`src/rtl/arm1_prog_loader.sv`:
```
// arm1_prog_loader: streams a fixed-length program into processor memory,
// optionally verifies a trailing 8-bit additive checksum, and holds the
// processor in reset until a load has completed with a good checksum.
//
// Handshake: a byte transfers on a rising edge where in_valid and in_ready
// are both 1. in_ready depends only on the registered state, never on
// in_valid. in_valid while in_ready is 0 is ignored, and the source may drop
// in_valid at any time without penalty.
module arm1_prog_loader #(
    parameter int PROG_LEN = 16,
    parameter int CHK_EN   = 1
) (
    input  logic       clk,
    input  logic       reset,
    input  logic       start,
    input  logic       in_valid,
    input  logic [7:0] in_data,
    output logic       in_ready,
    output logic       mem_we,
    output logic [3:0] mem_addr,
    output logic [7:0] mem_wdata,
    output logic       cpu_reset,
    output logic       busy,
    output logic       done,
    output logic       error,
    output logic [4:0] byte_count,
    output logic [2:0] dbg_state
);

    typedef enum logic [2:0] {
        S_IDLE  = 3'd0,
        S_LOAD  = 3'd1,
        S_CHECK = 3'd2,
        S_DONE  = 3'd3,
        S_ERROR = 3'd4
    } state_t;

    // Index of the final program byte; the transfer at this count ends LOAD.
    localparam logic [4:0] LAST_IDX = 5'(PROG_LEN - 1);

    state_t     r_state;
    state_t     w_next;
    logic [4:0] r_count;
    logic [7:0] r_sum;
    logic       r_mem_we;
    logic [3:0] r_mem_addr;
    logic [7:0] r_mem_wdata;

    logic w_ready;
    logic w_xfer;
    logic w_last;
    logic w_start_load;

    assign w_ready      = (r_state == S_LOAD) || (r_state == S_CHECK);
    assign w_xfer       = in_valid && w_ready;
    assign w_last       = (r_count == LAST_IDX);
    assign w_start_load = start && ((r_state == S_IDLE) || (r_state == S_DONE) ||
                                    (r_state == S_ERROR));

    // State register; reset returns to IDLE with the processor held.
    always_ff @(posedge clk) begin
        if (!reset) begin
            r_state <= S_IDLE;
        end else begin
            r_state <= w_next;
        end
    end

    // Next-state selection and state-decoded status outputs.
    always_comb begin
        w_next    = r_state;
        in_ready  = 1'b0;
        busy      = 1'b0;
        done      = 1'b0;
        error     = 1'b0;
        cpu_reset = 1'b1;
        case (r_state)
            S_IDLE: begin
                if (w_start_load) w_next = S_LOAD;
            end
            S_LOAD: begin
                in_ready = 1'b1;
                busy     = 1'b1;
                if (w_xfer && w_last) begin
                    w_next = (CHK_EN != 0) ? S_CHECK : S_DONE;
                end
            end
            S_CHECK: begin
                in_ready = 1'b1;
                busy     = 1'b1;
                if (w_xfer) begin
                    w_next = (in_data == r_sum) ? S_DONE : S_ERROR;
                end
            end
            S_DONE: begin
                done      = 1'b1;
                cpu_reset = 1'b0;
                if (w_start_load) w_next = S_LOAD;
            end
            S_ERROR: begin
                error = 1'b1;
                if (w_start_load) w_next = S_LOAD;
            end
            default: begin
                w_next = S_IDLE;
            end
        endcase
    end

    // Datapath: byte counter, running sum and the one-cycle-delayed memory
    // write port. The checksum byte in CHECK never reaches the write port.
    always_ff @(posedge clk) begin
        if (!reset) begin
            r_count     <= 5'd0;
            r_sum       <= 8'd0;
            r_mem_we    <= 1'b0;
            r_mem_addr  <= 4'd0;
            r_mem_wdata <= 8'd0;
        end else begin
            r_mem_we <= 1'b0;
            if (w_start_load) begin
                r_count <= 5'd0;
                r_sum   <= 8'd0;
            end else if ((r_state == S_LOAD) && w_xfer) begin
                r_mem_we    <= 1'b1;
                r_mem_addr  <= r_count[3:0];
                r_mem_wdata <= in_data;
                r_count     <= r_count + 5'd1;
                r_sum       <= r_sum + in_data;
            end
        end
    end

    assign mem_we     = r_mem_we;
    assign mem_addr   = r_mem_addr;
    assign mem_wdata  = r_mem_wdata;
    assign byte_count = r_count;
    assign dbg_state  = r_state;

endmodule

```
`config.mk`:
```
export PLATFORM = ihp-sg13g2
export DESIGN_NAME = arm1_prog_loader
export DESIGN_NICKNAME = d
export VERILOG_FILES = /design/src/rtl/arm1_prog_loader.sv
export SDC_FILE = /design/constraint.sdc
export NUM_CORES = 1
export LEC_CHECK = 0
export BUFFER_PORTS_ARGS = -buffer_cell sg13g2_buf_2
export CAP_MARGIN = 20
export CORE_UTILIZATION = 55
export CTS_CLUSTER_DIAMETER = 60
export DETAILED_ROUTE_END_ITERATION = 6
export GPL_ROUTABILITY_DRIVEN = 0
export GPL_TIMING_DRIVEN = 0
export HOLD_SLACK_MARGIN = 0.05
export PLACE_DENSITY = 0.81
export SLEW_MARGIN = 0
export SYNTH_ARGS = -nofsm -noshare
export SYNTH_HDL_FRONTEND = slang
export SYNTH_SLANG_ARGS = --single-unit
```
`constraint.sdc`:
```
create_clock -name clk -period 2.9 [get_ports clk]
set_clock_uncertainty 0.2 [all_clocks]
set_input_delay 0.435 -clock clk [delete_from_list [all_inputs] [get_ports clk]]
set_output_delay 0.435 -clock clk [all_outputs]
set_load 0.01 [all_outputs]
```
==> impl_results.html, run 1 <==
<table>
<tr><th>Metric</th><th>Value</th></tr>
<tr><th colspan="2">Run status</th></tr>
<tr><td>Result of the run</td><td>finished clean</td></tr>
<tr><th colspan="2">Flow run</th></tr>
<tr><td>Reported max-cap violation count</td><td>0</td></tr>
<tr><th colspan="2">Synthesis</th></tr>
<tr><td>Post-synth top flop</td><td>dfrbpq_1</td></tr>
<tr><td>Mean post-synth cell area</td><td>between 10 and 15 um^2</td></tr>
<tr><td>Sequential area share after synthesis</td><td>approximately 46%</td></tr>
<tr><td>Number of distinct library cell variants in the gate-level netlist after synthesis</td><td>30</td></tr>
<tr><td>Number of flip-flops and latches in the synthesized netlist</td><td>29</td></tr>
<tr><td>Netlist area before placement</td><td>3090 um^2</td></tr>
<tr><td>Number of instances in the synthesized netlist</td><td>a little over 200</td></tr>
<tr><td>Yosys Warn Count</td><td>1</td></tr>
<tr><th colspan="2">Floorplan</th></tr>
<tr><td>Number of placement rows</td><td>19</td></tr>
<tr><td>Tap cell count</td><td>0</td></tr>
<tr><td>Die footprint</td><td>12100 um^2</td></tr>
<tr><td>Width of the die</td><td>110 um</td></tr>
<tr><td>Placeable Area</td><td>around 5300 um^2</td></tr>
<tr><td>Starting density of the core</td><td>between 50% and 60%</td></tr>
<tr><td>Number of top-level pins</td><td>38</td></tr>
<tr><td>Die height</td><td>between 100 and 150 um</td></tr>
<tr><th colspan="2">Power and ir drop</th></tr>
<tr><td>Pwr Total</td><td>around 1100 uW</td></tr>
<tr><td>Pwr per Cell Area</td><td>about 290 nW/um^2</td></tr>
<tr><td>Static leakage power</td><td>around 0.11 uW</td></tr>
<tr><td>Largest voltage drop on the vdd net</td><td>2.44 mV</td></tr>
<tr><th colspan="2">Cells and area</th></tr>
<tr><td>Seq. cell area</td><td>between 1000 and 1500 um^2</td></tr>
<tr><td>Count of inserted antenna diode cells</td><td>0</td></tr>
<tr><td>Multi-input combinational cell area</td><td>approximately 1600 um^2</td></tr>
<tr><td>Post-layout nets</td><td>between 300 and 400</td></tr>
<tr><td>Signed area change from the synthesized netlist to the final layout</td><td>23.8%</td></tr>
<tr><td>Cell Count, Final, Fillers Out</td><td>roughly 290</td></tr>
<tr><td>Fillers</td><td>284</td></tr>
<tr><td>Final cell area excluding filler cells</td><td>between 3000 and 4000 um^2</td></tr>
<tr><td>Share of cells above drive strength 1</td><td>about 18%</td></tr>
<tr><th colspan="2">Timing</th></tr>
<tr><td>Remaining max-slew budget at the tightest pin</td><td>between 90% and 100%</td></tr>
<tr><td>Setup violations, final</td><td>0</td></tr>
<tr><td>Post-route fraction of the period consumed by the critical path</td><td>between 50 and 60%</td></tr>
<tr><td>Total Negative Setup Slacks</td><td>0 ps</td></tr>
<tr><td>Minimum clock period after layout</td><td>1720 ps</td></tr>
<tr><td>RSZ-0062 raised after global routing</td><td>false</td></tr>
<tr><td>Fmax</td><td>about 0.58 GHz</td></tr>
<tr><td>Hold_ws</td><td>approximately 100 ps</td></tr>
<tr><td>Max-fanout violation count</td><td>0</td></tr>
<tr><td>Number of max-slew violations in the final report</td><td>0</td></tr>
<tr><td>Slew at the pin closest to its max-slew limit</td><td>~190 ps</td></tr>
<tr><td>Final-report hold violation count</td><td>0</td></tr>
<tr><th colspan="2">Worst setup path</th></tr>
<tr><td>Critical path endpoint category</td><td>primary output</td></tr>
<tr><td>Maximum fanout count along the critical path</td><td>8</td></tr>
<tr><td>Max stage delay on crit path</td><td>about 210 ps</td></tr>
<tr><td>Endpoint arrival time on the critical path</td><td>1090 ps</td></tr>
<tr><td>Category of cells accounting for the largest share of critical-path delay</td><td>buffers and inverters</td></tr>
<tr><td>Cell seen most often among critical-path stages</td><td>buf_1</td></tr>
<tr><td>Worst path required time</td><td>2270 ps</td></tr>
<tr><td>Critical-path cell list</td><td>buf_1, buf_1, nand2_1, a21oi_1, buf_1, buf_2</td></tr>
<tr><td>Number of buffer and inverter instances along the worst setup path</td><td>4</td></tr>
<tr><td>Critical Path Slowest Stage Cell</td><td>dfrbpq_1</td></tr>
<tr><td>Setup crit start kind</td><td>register</td></tr>
<tr><td>Setup Crit Path Kind</td><td>reg -&gt; out</td></tr>
<tr><th colspan="2">Clocking</th></tr>
<tr><td>Number of hold buffers added after CTS</td><td>0</td></tr>
<tr><td>Number of clock sinks</td><td>29</td></tr>
<tr><td>Total clock buffers created by CTS</td><td>9</td></tr>
<tr><td>H-tree depth</td><td>3</td></tr>
<tr><td>Number of gates resized after cts</td><td>0</td></tr>
<tr><td>Count of buffers added by post-CTS timing repair for setup</td><td>0</td></tr>
<tr><td>Clock tree from TritonCTS</td><td>done</td></tr>
<tr><td>Clock transition at path regs</td><td>roughly 40 ps</td></tr>
<tr><td>Buffer cell driving the clock tree root</td><td>buf_4</td></tr>
<tr><td>Buffers from clock root to sink, at most</td><td>2</td></tr>
<tr><td>Worst-Skew Late Latency</td><td>around 220 ps</td></tr>
<tr><th colspan="2">Global routing</th></tr>
<tr><td>Number of antenna violations at the first check in global routing</td><td>0</td></tr>
<tr><td>GR Overflow Total</td><td>0</td></tr>
<tr><td>Pin count of the biggest net entering global routing</td><td>9</td></tr>
<tr><td>Global-route wire length before repair</td><td>between 9 and 10 mm</td></tr>
<tr><td>Vias in the first global route</td><td>approximately 1600</td></tr>
<tr><td>Combined global-route utilization of all metal layers</td><td>roughly 7.2%</td></tr>
<tr><th colspan="2">Route</th></tr>
<tr><td>Number of remaining DRC errors</td><td>0</td></tr>
<tr><td>Post-route antenna net violation count</td><td>0</td></tr>
<tr><td>WL/cell</td><td>between 20 and 25 um</td></tr>
<tr><td>Final Routed Wirelength</td><td>around 6 mm</td></tr>
<tr><td>Vias per cell</td><td>between 5 and 6</td></tr>
<tr><td>Vias post-DR</td><td>1575</td></tr>
<tr><td>Starting DRT DRC Count</td><td>87</td></tr>
<tr><td>DRT Pass-1 Iters</td><td>4</td></tr>
<tr><th colspan="2">Place</th></tr>
<tr><td>Placed Area</td><td>roughly 3700 um^2</td></tr>
<tr><td>IO buf count</td><td>36</td></tr>
<tr><td>Cell total after placement</td><td>approximately 280</td></tr>
<tr><td>Hpwl dp</td><td>about 4.6 mm</td></tr>
<tr><th colspan="2">Worst hold path</th></tr>
<tr><td>Type of the most critical hold path</td><td>reg -&gt; reg</td></tr>
</table>
[synth_stat cells (all sizes together), types with 5 or more instances]
cell    instances  area [um^2]
xnor2           6         87.1
or2             6         54.4
buf             8         61.7
dfrbpq         29         1420
a21oi          20          181
nand2          43          312
and2            5         45.4
nor3            7         63.5
o21ai           8         72.6
xor2           10          145
nor2           26          189
inv             6         32.7
[worst reg2reg max path, stage by stage (launching register included)]
cell and delay [ps]:
dfrbpq_1 210, buf_1 100, buf_1 150, nand3b_1 110, buf_1 100, buf_1 190, buf_1 140, buf_1 180
nand2_1 100, a21oi_1 80
[metrics by stage]
stage / util, % / setup WS, ps
after floorplan: - / 1320
after global placement: 67.8 / 1130
after detailed placement: 68.9 / 1110
after CTS: 71.6 / 1170
after global routing: 71.6 / 1040
final: 71.6 / 1180
[power breakdown]
part	internal, uW	total [uW]	switching (uW)
sequential	595	622	26.2
combinational	109	261	151
clock	116	213	96.3
[cell families after synthesis]
kind of cell,synth area share [%]
buffers and inverters,3.05
flip-flops,45.9
AO/OA/AOI/OAI,12.3
AND/OR/NAND/NOR,29.2
multiplexers,1.76
XOR/XNOR,7.51
other,0.235
[metal layers]
| metal | global-route usage (%) | part of all wire, % | routed length, um |
|---|---|---|---|
| Metal5 | 0 | 0.068 | 4 |
| Metal4 | 0 | 2.3 | 135 |
| Metal2 | 18.5 | 54 | 3200 |
| Metal3 | 11.4 | 43 | 2550 |
[final timing paths]
path,slack (ps),from,depth (start not counted),end
worst max-delay path,1180,dbg_state[1],6,in_ready
worst min-delay path,100,mem_addr[2],2,mem_addr[2]
worst max register to register,1210,dbg_state[1],9,mem_wdata[0]
worst min register to register,100,mem_addr[2],2,mem_addr[2]
[cell type report]
| cell class | count | area share (%) |
|---|---|---|
| clock buffer | 9 | 3.41 |
| sequential | 29 | 37.1 |
| clock inverter | 3 | 0.427 |
| timing repair buffer | 44 | 10.0 |
| tie | 29 | 5.50 |
| buffer | 8 | 1.61 |
| multi-input combinational | 163 | 41.0 |
| inverter | 6 | 0.853 |
[layout by cell type (no fill, tap or decap)]
cell type  Yosys  final
a21o_1         2      2
and4_1         1      1
and2_1         5      5
buf_2          2     38
a22oi_1        4      4
dfrbpq_1      29     29
nor4_2         2      2
tiehi          1     29
and3_1         2      2
or2_1          6      6
xor2_1        10     10
nor2b_1        1      1
nand2_1       43     43
inv_1          6      9
nand2b_2       1      1
nor4_1         2      2
xnor2_1        6      6
a21o_2         1      1
nand3_1        3      3
nand3b_1       1      1
nand2b_1       1      1
a221oi_1       3      3
mux2_1         3      3
or3_1          4      4
a21oi_1       20     20
buf_4          0      9
o21ai_1        8      8
nor2_1        26     26
nor3_1         7      7
nand4_1        1      1
buf_1          6     14
[registers in the layout (all words and copies together) (netlist names)]
register    count
mem_wdata       8
r_sum           8
byte_count      5
mem_addr        4
dbg_state       3
mem_we          1
Note: power is estimated with default switching activity, not from simulation.
==> inputs of run 2 (changes only) <==
--- a/config.mk
+++ b/config.mk
@@ -5,9 +5,10 @@
 export SDC_FILE = /design/constraint.sdc
 export NUM_CORES = 1
 export LEC_CHECK = 0
+export ABC_AREA = 1
 export BUFFER_PORTS_ARGS = -buffer_cell sg13g2_buf_2
 export CAP_MARGIN = 20
-export CORE_UTILIZATION = 55
+export CORE_UTILIZATION = 54
 export CTS_CLUSTER_DIAMETER = 60
 export DETAILED_ROUTE_END_ITERATION = 6
 export GPL_ROUTABILITY_DRIVEN = 0
==> constraint.sdc (replaced) <==
create_clock -name clk -period 1.75 [get_ports clk]
set_clock_uncertainty 0.2 [all_clocks]
set_input_delay 0.2625 -clock clk [delete_from_list [all_inputs] [get_ports clk]]
set_output_delay 0.2625 -clock clk [all_outputs]
set_load 0.01 [all_outputs]
==> run 2 against run 1 <==
  * Die area down 5.5%
  * Sequential share of layout area up 1.7 points
  * Largest cell class is now registers
  * Routed wire length down 7.9%
  * Via count down 13%
  * Largest power group unchanged
  * Synthesized area down 9.6%
==> impl_results.html, run 2 <==
<table>
<tr><th>Metric</th><th>Value</th></tr>
<tr><th colspan="2">Run status</th></tr>
<tr><td>Result of the run</td><td>finished clean</td></tr>
<tr><th colspan="2">Synthesis</th></tr>
<tr><td>Top cells by count, synth</td><td>dfrbpq_1, inv_1, o21ai_1, a21oi_1, nand2_1</td></tr>
<tr><td>Number of distinct library cell variants in the gate-level netlist after synthesis</td><td>25</td></tr>
<tr><td>Synth top area share</td><td>50.8%</td></tr>
<tr><td>Yosys Warn Count</td><td>1</td></tr>
<tr><td>Area leader, netlist</td><td>dfrbpq_1</td></tr>
<tr><td>Sequential area share after synthesis</td><td>between 50% and 60%</td></tr>
<tr><td>Post-synth top flop</td><td>dfrbpq_1</td></tr>
<tr><td>Number of flip-flops and latches in the synthesized netlist</td><td>29</td></tr>
<tr><td>Number of instances in the synthesized netlist</td><td>about 180</td></tr>
<tr><td>Netlist area before placement</td><td>~2800 um^2</td></tr>
<tr><td>Mean post-synth cell area</td><td>15.3 um^2</td></tr>
<tr><td>Top post-synthesis cells by area</td><td>dfrbpq_1, o21ai_1, a21oi_1</td></tr>
<tr><td>Most frequent cell after synthesis</td><td>dfrbpq_1</td></tr>
<tr><th colspan="2">Cells and area</th></tr>
<tr><td>Final cell area excluding filler cells</td><td>~3700 um^2</td></tr>
<tr><td>Signed area change from the synthesized netlist to the final layout</td><td>31.1%</td></tr>
<tr><td>Post-layout nets</td><td>284</td></tr>
<tr><td>Share of cells above drive strength 1</td><td>between 20% and 30%</td></tr>
<tr><td>Seq. cell area</td><td>~1400 um^2</td></tr>
<tr><td>Commonest non-fill, non-tap cells in the layout</td><td>buf_2, dfrbpq_1, tiehi</td></tr>
<tr><td>Multi-input combinational cell area</td><td>around 1200 um^2</td></tr>
<tr><td>Most common library cell in the layout ignoring fill and taps</td><td>buf_2</td></tr>
<tr><td>Count of inserted antenna diode cells</td><td>0</td></tr>
<tr><td>Fillers</td><td>approximately 230</td></tr>
<tr><th colspan="2">Flow run</th></tr>
<tr><td>Reported max-cap violation count</td><td>0</td></tr>
<tr><th colspan="2">Route</th></tr>
<tr><td>Routed wl Metal3</td><td>approximately 2.4 mm</td></tr>
<tr><td>Length of routed wiring on Metal2</td><td>between 2 and 3 mm</td></tr>
<tr><td>WL/cell</td><td>approximately 20 um</td></tr>
<tr><td>Starting DRT DRC Count</td><td>38</td></tr>
<tr><td>Post-route antenna net violation count</td><td>0</td></tr>
<tr><td>Routed length on Metal4</td><td>around 150 um</td></tr>
<tr><td>Final Routed Wirelength</td><td>about 5.4 mm</td></tr>
<tr><td>DRT Pass-1 Iters</td><td>4</td></tr>
<tr><td>Vias post-DR</td><td>~1400</td></tr>
<tr><td>Vias per cell</td><td>between 5 and 6</td></tr>
<tr><td>Number of remaining DRC errors</td><td>0</td></tr>
<tr><th colspan="2">Global routing</th></tr>
<tr><td>Global-route wire length before repair</td><td>8.37 mm</td></tr>
<tr><td>Metal2 Usage GRT</td><td>18.1%</td></tr>
<tr><td>Metal4 capacity usage during global routing</td><td>0%</td></tr>
<tr><td>Most Crowded Layer GR</td><td>Metal2</td></tr>
<tr><td>GR Overflow Total</td><td>0</td></tr>
<tr><td>Metal3 layer usage reported by global route</td><td>about 11%</td></tr>
<tr><td>Combined global-route utilization of all metal layers</td><td>between 7 and 8%</td></tr>
<tr><td>Vias in the first global route</td><td>1417</td></tr>
<tr><td>Pin count of the biggest net entering global routing</td><td>9</td></tr>
<tr><td>Number of antenna violations at the first check in global routing</td><td>0</td></tr>
<tr><th colspan="2">Worst setup path</th></tr>
<tr><td>Maximum fanout count along the critical path</td><td>3</td></tr>
<tr><td>Setup Crit Path Kind</td><td>in -&gt; reg</td></tr>
<tr><td>Critical path endpoint category</td><td>register</td></tr>
<tr><td>Critical register-to-register path endpoint</td><td>r_sum[6]</td></tr>
<tr><td>Worst R2R Setup Slack</td><td>~200 ps</td></tr>
<tr><td>Category of cells accounting for the largest share of critical-path delay</td><td>simple AND/OR/NAND/NOR gates</td></tr>
<tr><td>Cell seen most often among critical-path stages</td><td>nand2_2</td></tr>
<tr><td>Critical Path Slowest Stage Cell</td><td>dlygate4sd3_1</td></tr>
<tr><td>Critical-path cell list</td><td>dlygate4sd3_1, buf_2, nor2_2, o21ai_1, nand2_1, nand2_2, nand2_2, nand2_2, nand2_2, nand2_2, nand2_2, nand2_2, nand2_2, nand2_2, nand2_2, nor2b_2, nor2b_2</td></tr>
<tr><td>Logic depth of the worst register-to-register path</td><td>10</td></tr>
<tr><td>Endpoint arrival time on the critical path</td><td>~1600 ps</td></tr>
<tr><td>Max stage delay on crit path</td><td>approximately 350 ps</td></tr>
<tr><td>Worst path required time</td><td>about 1700 ps</td></tr>
<tr><td>Worst reg2reg path startpoint</td><td>dbg_state[0]</td></tr>
<tr><td>Setup crit start kind</td><td>primary input</td></tr>
<tr><td>Number of buffer and inverter instances along the worst setup path</td><td>2</td></tr>
<tr><th colspan="2">Timing</th></tr>
<tr><td>Slew at the pin closest to its max-slew limit</td><td>between 200 and 250 ps</td></tr>
<tr><td>Post-route fraction of the period consumed by the critical path</td><td>a little over nine tenths</td></tr>
<tr><td>Number of max-slew violations in the final report</td><td>0</td></tr>
<tr><td>Fmax</td><td>0.601 GHz</td></tr>
<tr><td>Hold_ws</td><td>around 90 ps</td></tr>
<tr><td>Final-report hold violation count</td><td>0</td></tr>
<tr><td>Setup violations, final</td><td>0</td></tr>
<tr><td>Minimum clock period after layout</td><td>between 1500 and 2000 ps</td></tr>
<tr><td>Max-fanout violation count</td><td>0</td></tr>
<tr><td>RSZ-0062 raised after global routing</td><td>false</td></tr>
<tr><td>PnR worst setup slack</td><td>slightly below 90 ps</td></tr>
<tr><td>Total Negative Setup Slacks</td><td>0 ps</td></tr>
<tr><td>Remaining max-slew budget at the tightest pin</td><td>roughly nine tenths</td></tr>
<tr><th colspan="2">Floorplan</th></tr>
<tr><td>Die height</td><td>107 um</td></tr>
<tr><td>Number of top-level pins</td><td>38</td></tr>
<tr><td>Width of the die</td><td>between 100 and 150 um</td></tr>
<tr><td>Placeable Area</td><td>about 4900 um^2</td></tr>
<tr><td>Number of placement rows</td><td>18</td></tr>
<tr><td>Starting density of the core</td><td>57.5%</td></tr>
<tr><td>Die footprint</td><td>11400 um^2</td></tr>
<tr><td>Tap cell count</td><td>0</td></tr>
<tr><th colspan="2">Power and ir drop</th></tr>
<tr><td>Largest voltage drop on the vdd net</td><td>around 5.5 mV</td></tr>
<tr><td>Pwr per Cell Area</td><td>approximately 550 nW/um^2</td></tr>
<tr><td>Static leakage power</td><td>0.0946 uW</td></tr>
<tr><th colspan="2">Place</th></tr>
<tr><td>IO buf count</td><td>37</td></tr>
<tr><td>Post-placement worst setup slack</td><td>approximately 38 ps</td></tr>
<tr><td>Hpwl dp</td><td>about 4.2 mm</td></tr>
<tr><td>Placed Area</td><td>3370 um^2</td></tr>
<tr><th colspan="2">Clocking</th></tr>
<tr><td>Count of buffers added by post-CTS timing repair for setup</td><td>0</td></tr>
<tr><td>Number of clock sinks</td><td>29</td></tr>
<tr><td>Clock tree from TritonCTS</td><td>done</td></tr>
<tr><td>Total clock buffers created by CTS</td><td>9</td></tr>
<tr><td>Buffers from clock root to sink, at most</td><td>2</td></tr>
<tr><td>Clock transition at path regs</td><td>40 ps</td></tr>
<tr><td>H-tree depth</td><td>3</td></tr>
<tr><td>Buffer cell driving the clock tree root</td><td>buf_4</td></tr>
<tr><td>Worst-Skew Late Latency</td><td>220 ps</td></tr>
<tr><th colspan="2">Worst hold path</th></tr>
<tr><td>Hold Path End</td><td>mem_addr[1]</td></tr>
<tr><td>Cell depth of the worst hold path</td><td>2</td></tr>
<tr><td>Type of the most critical hold path</td><td>reg -&gt; reg</td></tr>
<tr><td>Worst hold start</td><td>mem_addr[1]</td></tr>
</table>
-- run 2: what timing repair did --
action | in CTS | in global routing
endpoints found under the setup margin | 0 | 17
gates resized for setup | 0 | 5
endpoints found under the hold margin | 10 | 0
hold buffers | 9 | 0
-- run 2: power by group --
group	internal, uW	switching, uW
Combinational	223	316
Sequential	1050	59.1
Clock	193	158
-- run 2: worst max-delay path by stage --
| stage | from | end | cells past startpoint |
|---|---|---|---|
| final | in_data[1] | r_sum[7] | 17 |
| after global routing | in_data[1] | r_sum[7] | 17 |
| after CTS | dbg_state[0] | r_sum[6] | 10 |
| after detailed placement | dbg_state[0] | r_sum[6] | 10 |
| after global placement | in_data[0] | r_sum[7] | 16 |
| after floorplan | dbg_state[1] | r_sum[7] | 8 |
-- run 2: tightest hold or removal path, stage by stage, from the launching register on --
cell and delay (ps):
dfrbpq_1 180, inv_1 30, a21oi_1 50
-- run 2: metrics by stage --
step / utilization (%) / std cells / total power (uW)
after global placement: 68.5 / 248 / 1610
final: 75.3 / 273 / 2000
after detailed placement: 69.3 / 253 / 1640
after floorplan: - / 211 / 1430
after CTS: 75.3 / 274 / 2010
after global routing: 75.3 / 273 / 2110
-- run 2: kinds of logic (layout without fill, tap and decap cells) --
group / Yosys count / count (layout) / synth area share [%]
buffers and inverters: 32 / 94 / 6.94
xor gates and xnor gates: 13 / 13 / 6.75
other: 1 / 29 / 0.260
AOI/OAI and AO/OA: 44 / 44 / 14.5
DFF: 29 / 29 / 50.8
and+or+nand+nor: 64 / 64 / 20.8
-- run 2: area by class of cell --
cell class,count,share of cell area [%]
clock inverters,3,0.446
multi-input cells,121,32.0
flip-flops and latches,29,38.8
plain buffers,6,1.24
clock buffers,9,3.56
tie cells,29,5.74
inverters,26,4.06
repair buffers,50,14.2
-- run 2: metal layers --
metal   vias to the layer above  part of all wire (%)
Metal5                        -                     0
Metal4                        0                   2.8
Metal3                       37                    45
Metal2                      568                    52
Metal1                      766                     -
==> inputs of run 3 (changes only) <==
--- a/config.mk
+++ b/config.mk
@@ -14,7 +14,7 @@
 export GPL_ROUTABILITY_DRIVEN = 0
 export GPL_TIMING_DRIVEN = 0
 export HOLD_SLACK_MARGIN = 0.05
-export PLACE_DENSITY = 0.81
+export PLACE_DENSITY = 0.92
 export SLEW_MARGIN = 0
 export SYNTH_ARGS = -nofsm -noshare
 export SYNTH_HDL_FRONTEND = slang
==> run 3 against run 2 <==
  * Fmax down 0.59%
  * Combinational power about the same
  * Worst hold slack better by 3.4 ps
  * Global-route usage up 0.50 points
  * Via count up 6.6%
  * First-iteration DRC count rose to 2.6 times the previous value
  * Die area unchanged
==> impl_results.html, run 3 (same netlist as run 2, synthesis figures left out) <==
<table>
<tr><th>Metric</th><th>Value</th></tr>
<tr><th colspan="2">Run status</th></tr>
<tr><td>Result of the run</td><td>finished clean</td></tr>
<tr><th colspan="2">Power and ir drop</th></tr>
<tr><td>Sw power</td><td>between 500 and 600 uW</td></tr>
<tr><td>Pwr per Cell Area</td><td>545 nW/um^2</td></tr>
<tr><td>Sequential Power Share</td><td>around 55%</td></tr>
<tr><td>Static leakage power</td><td>slightly below 0.1 uW</td></tr>
<tr><td>Pint</td><td>approximately 1500 uW</td></tr>
<tr><td>Clock group share of total power</td><td>~18%</td></tr>
<tr><td>Combinational fraction of design power</td><td>26.9%</td></tr>
<tr><td>Pwr Total</td><td>around 2000 uW</td></tr>
<tr><td>Switching share of power</td><td>between 20% and 30%</td></tr>
<tr><td>Largest voltage drop on the vdd net</td><td>between 5 and 6 mV</td></tr>
<tr><th colspan="2">Route</th></tr>
<tr><td>DRT Pass-1 Iters</td><td>4</td></tr>
<tr><td>Post-route antenna net violation count</td><td>0</td></tr>
<tr><td>Number of remaining DRC errors</td><td>0</td></tr>
<tr><td>Vias post-DR</td><td>1461</td></tr>
<tr><td>Vias per cell</td><td>5.29</td></tr>
<tr><td>Starting DRT DRC Count</td><td>98</td></tr>
<tr><td>Final Routed Wirelength</td><td>5.62 mm</td></tr>
<tr><td>WL/cell</td><td>about 20 um</td></tr>
<tr><th colspan="2">Timing</th></tr>
<tr><td>Final-report hold violation count</td><td>0</td></tr>
<tr><td>Fmax</td><td>about 0.6 GHz</td></tr>
<tr><td>Number of max-slew violations in the final report</td><td>0</td></tr>
<tr><td>Remaining max-slew budget at the tightest pin</td><td>between 90% and 100%</td></tr>
<tr><td>Post-route fraction of the period consumed by the critical path</td><td>between 90% and 100%</td></tr>
<tr><td>Hold_ws</td><td>~94 ps</td></tr>
<tr><td>Minimum clock period after layout</td><td>approximately 1700 ps</td></tr>
<tr><td>Max-fanout violation count</td><td>0</td></tr>
<tr><td>Slew at the pin closest to its max-slew limit</td><td>~220 ps</td></tr>
<tr><td>Setup violations, final</td><td>0</td></tr>
<tr><th colspan="2">Cells and area</th></tr>
<tr><td>Post-layout nets</td><td>287</td></tr>
<tr><td>Count of inserted antenna diode cells</td><td>0</td></tr>
<tr><td>Signed area change from the synthesized netlist to the final layout</td><td>31.7%</td></tr>
<tr><td>Share of cells above drive strength 1</td><td>roughly 25%</td></tr>
<tr><td>Most common library cell in the layout ignoring fill and taps</td><td>buf_2</td></tr>
<tr><td>Commonest non-fill, non-tap cells in the layout</td><td>buf_2, dfrbpq_1, tiehi</td></tr>
<tr><th colspan="2">Global routing</th></tr>
<tr><td>Combined global-route utilization of all metal layers</td><td>under 10%</td></tr>
<tr><td>Vias in the first global route</td><td>between 1500 and 2000</td></tr>
<tr><td>GR Overflow Total</td><td>0</td></tr>
<tr><td>Most Crowded Layer GR</td><td>Metal2</td></tr>
<tr><td>Metal4 capacity usage during global routing</td><td>less than 1%</td></tr>
<tr><td>Number of antenna violations at the first check in global routing</td><td>0</td></tr>
<tr><td>Pin count of the biggest net entering global routing</td><td>9</td></tr>
<tr><td>Metal3 layer usage reported by global route</td><td>10.5%</td></tr>
<tr><td>Metal2 Usage GRT</td><td>about a fifth</td></tr>
<tr><td>Global-route wire length before repair</td><td>between 9 and 10 mm</td></tr>
<tr><th colspan="2">Worst setup path</th></tr>
<tr><td>Cell seen most often among critical-path stages</td><td>nand2_2</td></tr>
<tr><td>Worst reg2reg path startpoint</td><td>dbg_state[0]</td></tr>
<tr><td>Critical path endpoint category</td><td>register</td></tr>
<tr><td>Endpoint arrival time on the critical path</td><td>around 1600 ps</td></tr>
<tr><td>Setup crit start kind</td><td>primary input</td></tr>
<tr><td>Worst path required time</td><td>approximately 1700 ps</td></tr>
<tr><td>Number of buffer and inverter instances along the worst setup path</td><td>2</td></tr>
<tr><td>Critical Path Slowest Stage Cell</td><td>dlygate4sd3_1</td></tr>
<tr><td>Setup Crit Path Kind</td><td>in -&gt; reg</td></tr>
<tr><td>Maximum fanout count along the critical path</td><td>3</td></tr>
<tr><td>Critical-path cell list</td><td>dlygate4sd3_1, buf_2, nor2_2, o21ai_1, nand2_1, nand2_2, nand2_2, nand2_2, nand2_2, nand2_2, nand2_2, nand2_2, nand2_2, nand2_2, nand2_2, nor2b_2, nor2b_2</td></tr>
<tr><td>Category of cells accounting for the largest share of critical-path delay</td><td>simple AND/OR/NAND/NOR gates</td></tr>
<tr><td>Critical path origin</td><td>in_data[1]</td></tr>
<tr><td>Max stage delay on crit path</td><td>350 ps</td></tr>
<tr><th colspan="2">Clocking</th></tr>
<tr><td>Buffers from clock root to sink, at most</td><td>2</td></tr>
<tr><td>Buffer cell driving the clock tree root</td><td>buf_4</td></tr>
<tr><td>Clock transition at path regs</td><td>40 ps</td></tr>
<tr><td>Worst-Skew Late Latency</td><td>220 ps</td></tr>
<tr><td>H-tree depth</td><td>3</td></tr>
<tr><td>Clock tree from TritonCTS</td><td>done</td></tr>
<tr><td>Total clock buffers created by CTS</td><td>9</td></tr>
<tr><td>Number of clock sinks</td><td>29</td></tr>
<tr><th colspan="2">Floorplan</th></tr>
<tr><td>Width of the die</td><td>107 um</td></tr>
<tr><td>Die footprint</td><td>approximately 11000 um^2</td></tr>
<tr><td>Number of top-level pins</td><td>38</td></tr>
<tr><td>Starting density of the core</td><td>57.5%</td></tr>
<tr><td>Placeable Area</td><td>4870 um^2</td></tr>
<tr><td>Tap cell count</td><td>0</td></tr>
<tr><td>Die height</td><td>about 110 um</td></tr>
<tr><td>Number of placement rows</td><td>18</td></tr>
<tr><th colspan="2">Place</th></tr>
<tr><td>Hpwl dp</td><td>between 4 and 5 mm</td></tr>
<tr><td>IO buf count</td><td>37</td></tr>
<tr><th colspan="2">Worst hold path</th></tr>
<tr><td>Worst hold start</td><td>mem_addr[1]</td></tr>
<tr><td>Type of the most critical hold path</td><td>reg -&gt; reg</td></tr>
<tr><th colspan="2">Flow run</th></tr>
<tr><td>Reported max-cap violation count</td><td>0</td></tr>
</table>
==> run 3: cell types whose count changed in the layout (fill, tap and decap cells not counted), sizes merged <==
cell | previous run | this run
buf | 56 | 59
==> run 3: worst paths after layout <==
kind                 endpoint  slack, ps  cells past startpoint
setup reg to reg     r_sum[6]        150                     10
hold / removal    mem_addr[1]         90                      2
hold reg to reg   mem_addr[1]         90                      2
setup / recovery     r_sum[7]         80                     17
==> run 3: routing by layer <==
metal   up-vias  wire length, um
Metal1      768                -
Metal5        -               17
Metal4        3              155
Metal3       37             2300
Metal2      653             3150
==> run 3: worst reg2reg max path, stage by stage, from the launching register on <==
cell and delay (ps):
dfrbpq_1 230, inv_1 80, nor3_2 130, inv_1 70
nor2_1 60, buf_2 90, buf_2 130, buf_1 130
buf_2 150, o21ai_1 90, a21oi_1 100
==> run 3: metrics by stage <==
stage | utilization [%] | instance area (um^2) | worst slack [ps] | cells | TNS, ps
floorplan | - | 3000 | 370 | 211 | 0
global placement | 68.5 | 3330 | 229 | 248 | 0
detailed placement | 69.3 | 3370 | 58.2 | 253 | 0
CTS | 75.3 | 3670 | 30.7 | 274 | 0
global route | 75.7 | 3680 | -3.41 | 276 | -3.41
finish | 75.7 | 3680 | 77.1 | 276 | 0
==> run 3: cell type report <==
cell class | count | area, um^2
clock inverters | 3 | 16.3
multi-input cells | 121 | 1170
repair buffers | 53 | 535
clock buffers | 9 | 131
inverters | 26 | 149
plain buffers | 6 | 45.4
fillers | 216 | 1180
flip-flops and latches | 29 | 1420
tie cells | 29 | 210
==> run 3: timing repair <==
action                                  CTS  global route
hold buffers                              9             0
gates resized for setup                   0             4
setup buffers                             0             3
hold endpoints to repair                 10             0
endpoints found under the setup margin    0            13
==> run 3: power groups by stage <==
stage	logic, uW	registers, uW	clock network [uW]
CTS	533	1110	363
finish	540	1110	355
detailed placement	515	1120	0
global placement	489	1120	0
floorplan	304	1130	0
global route	603	1120	395
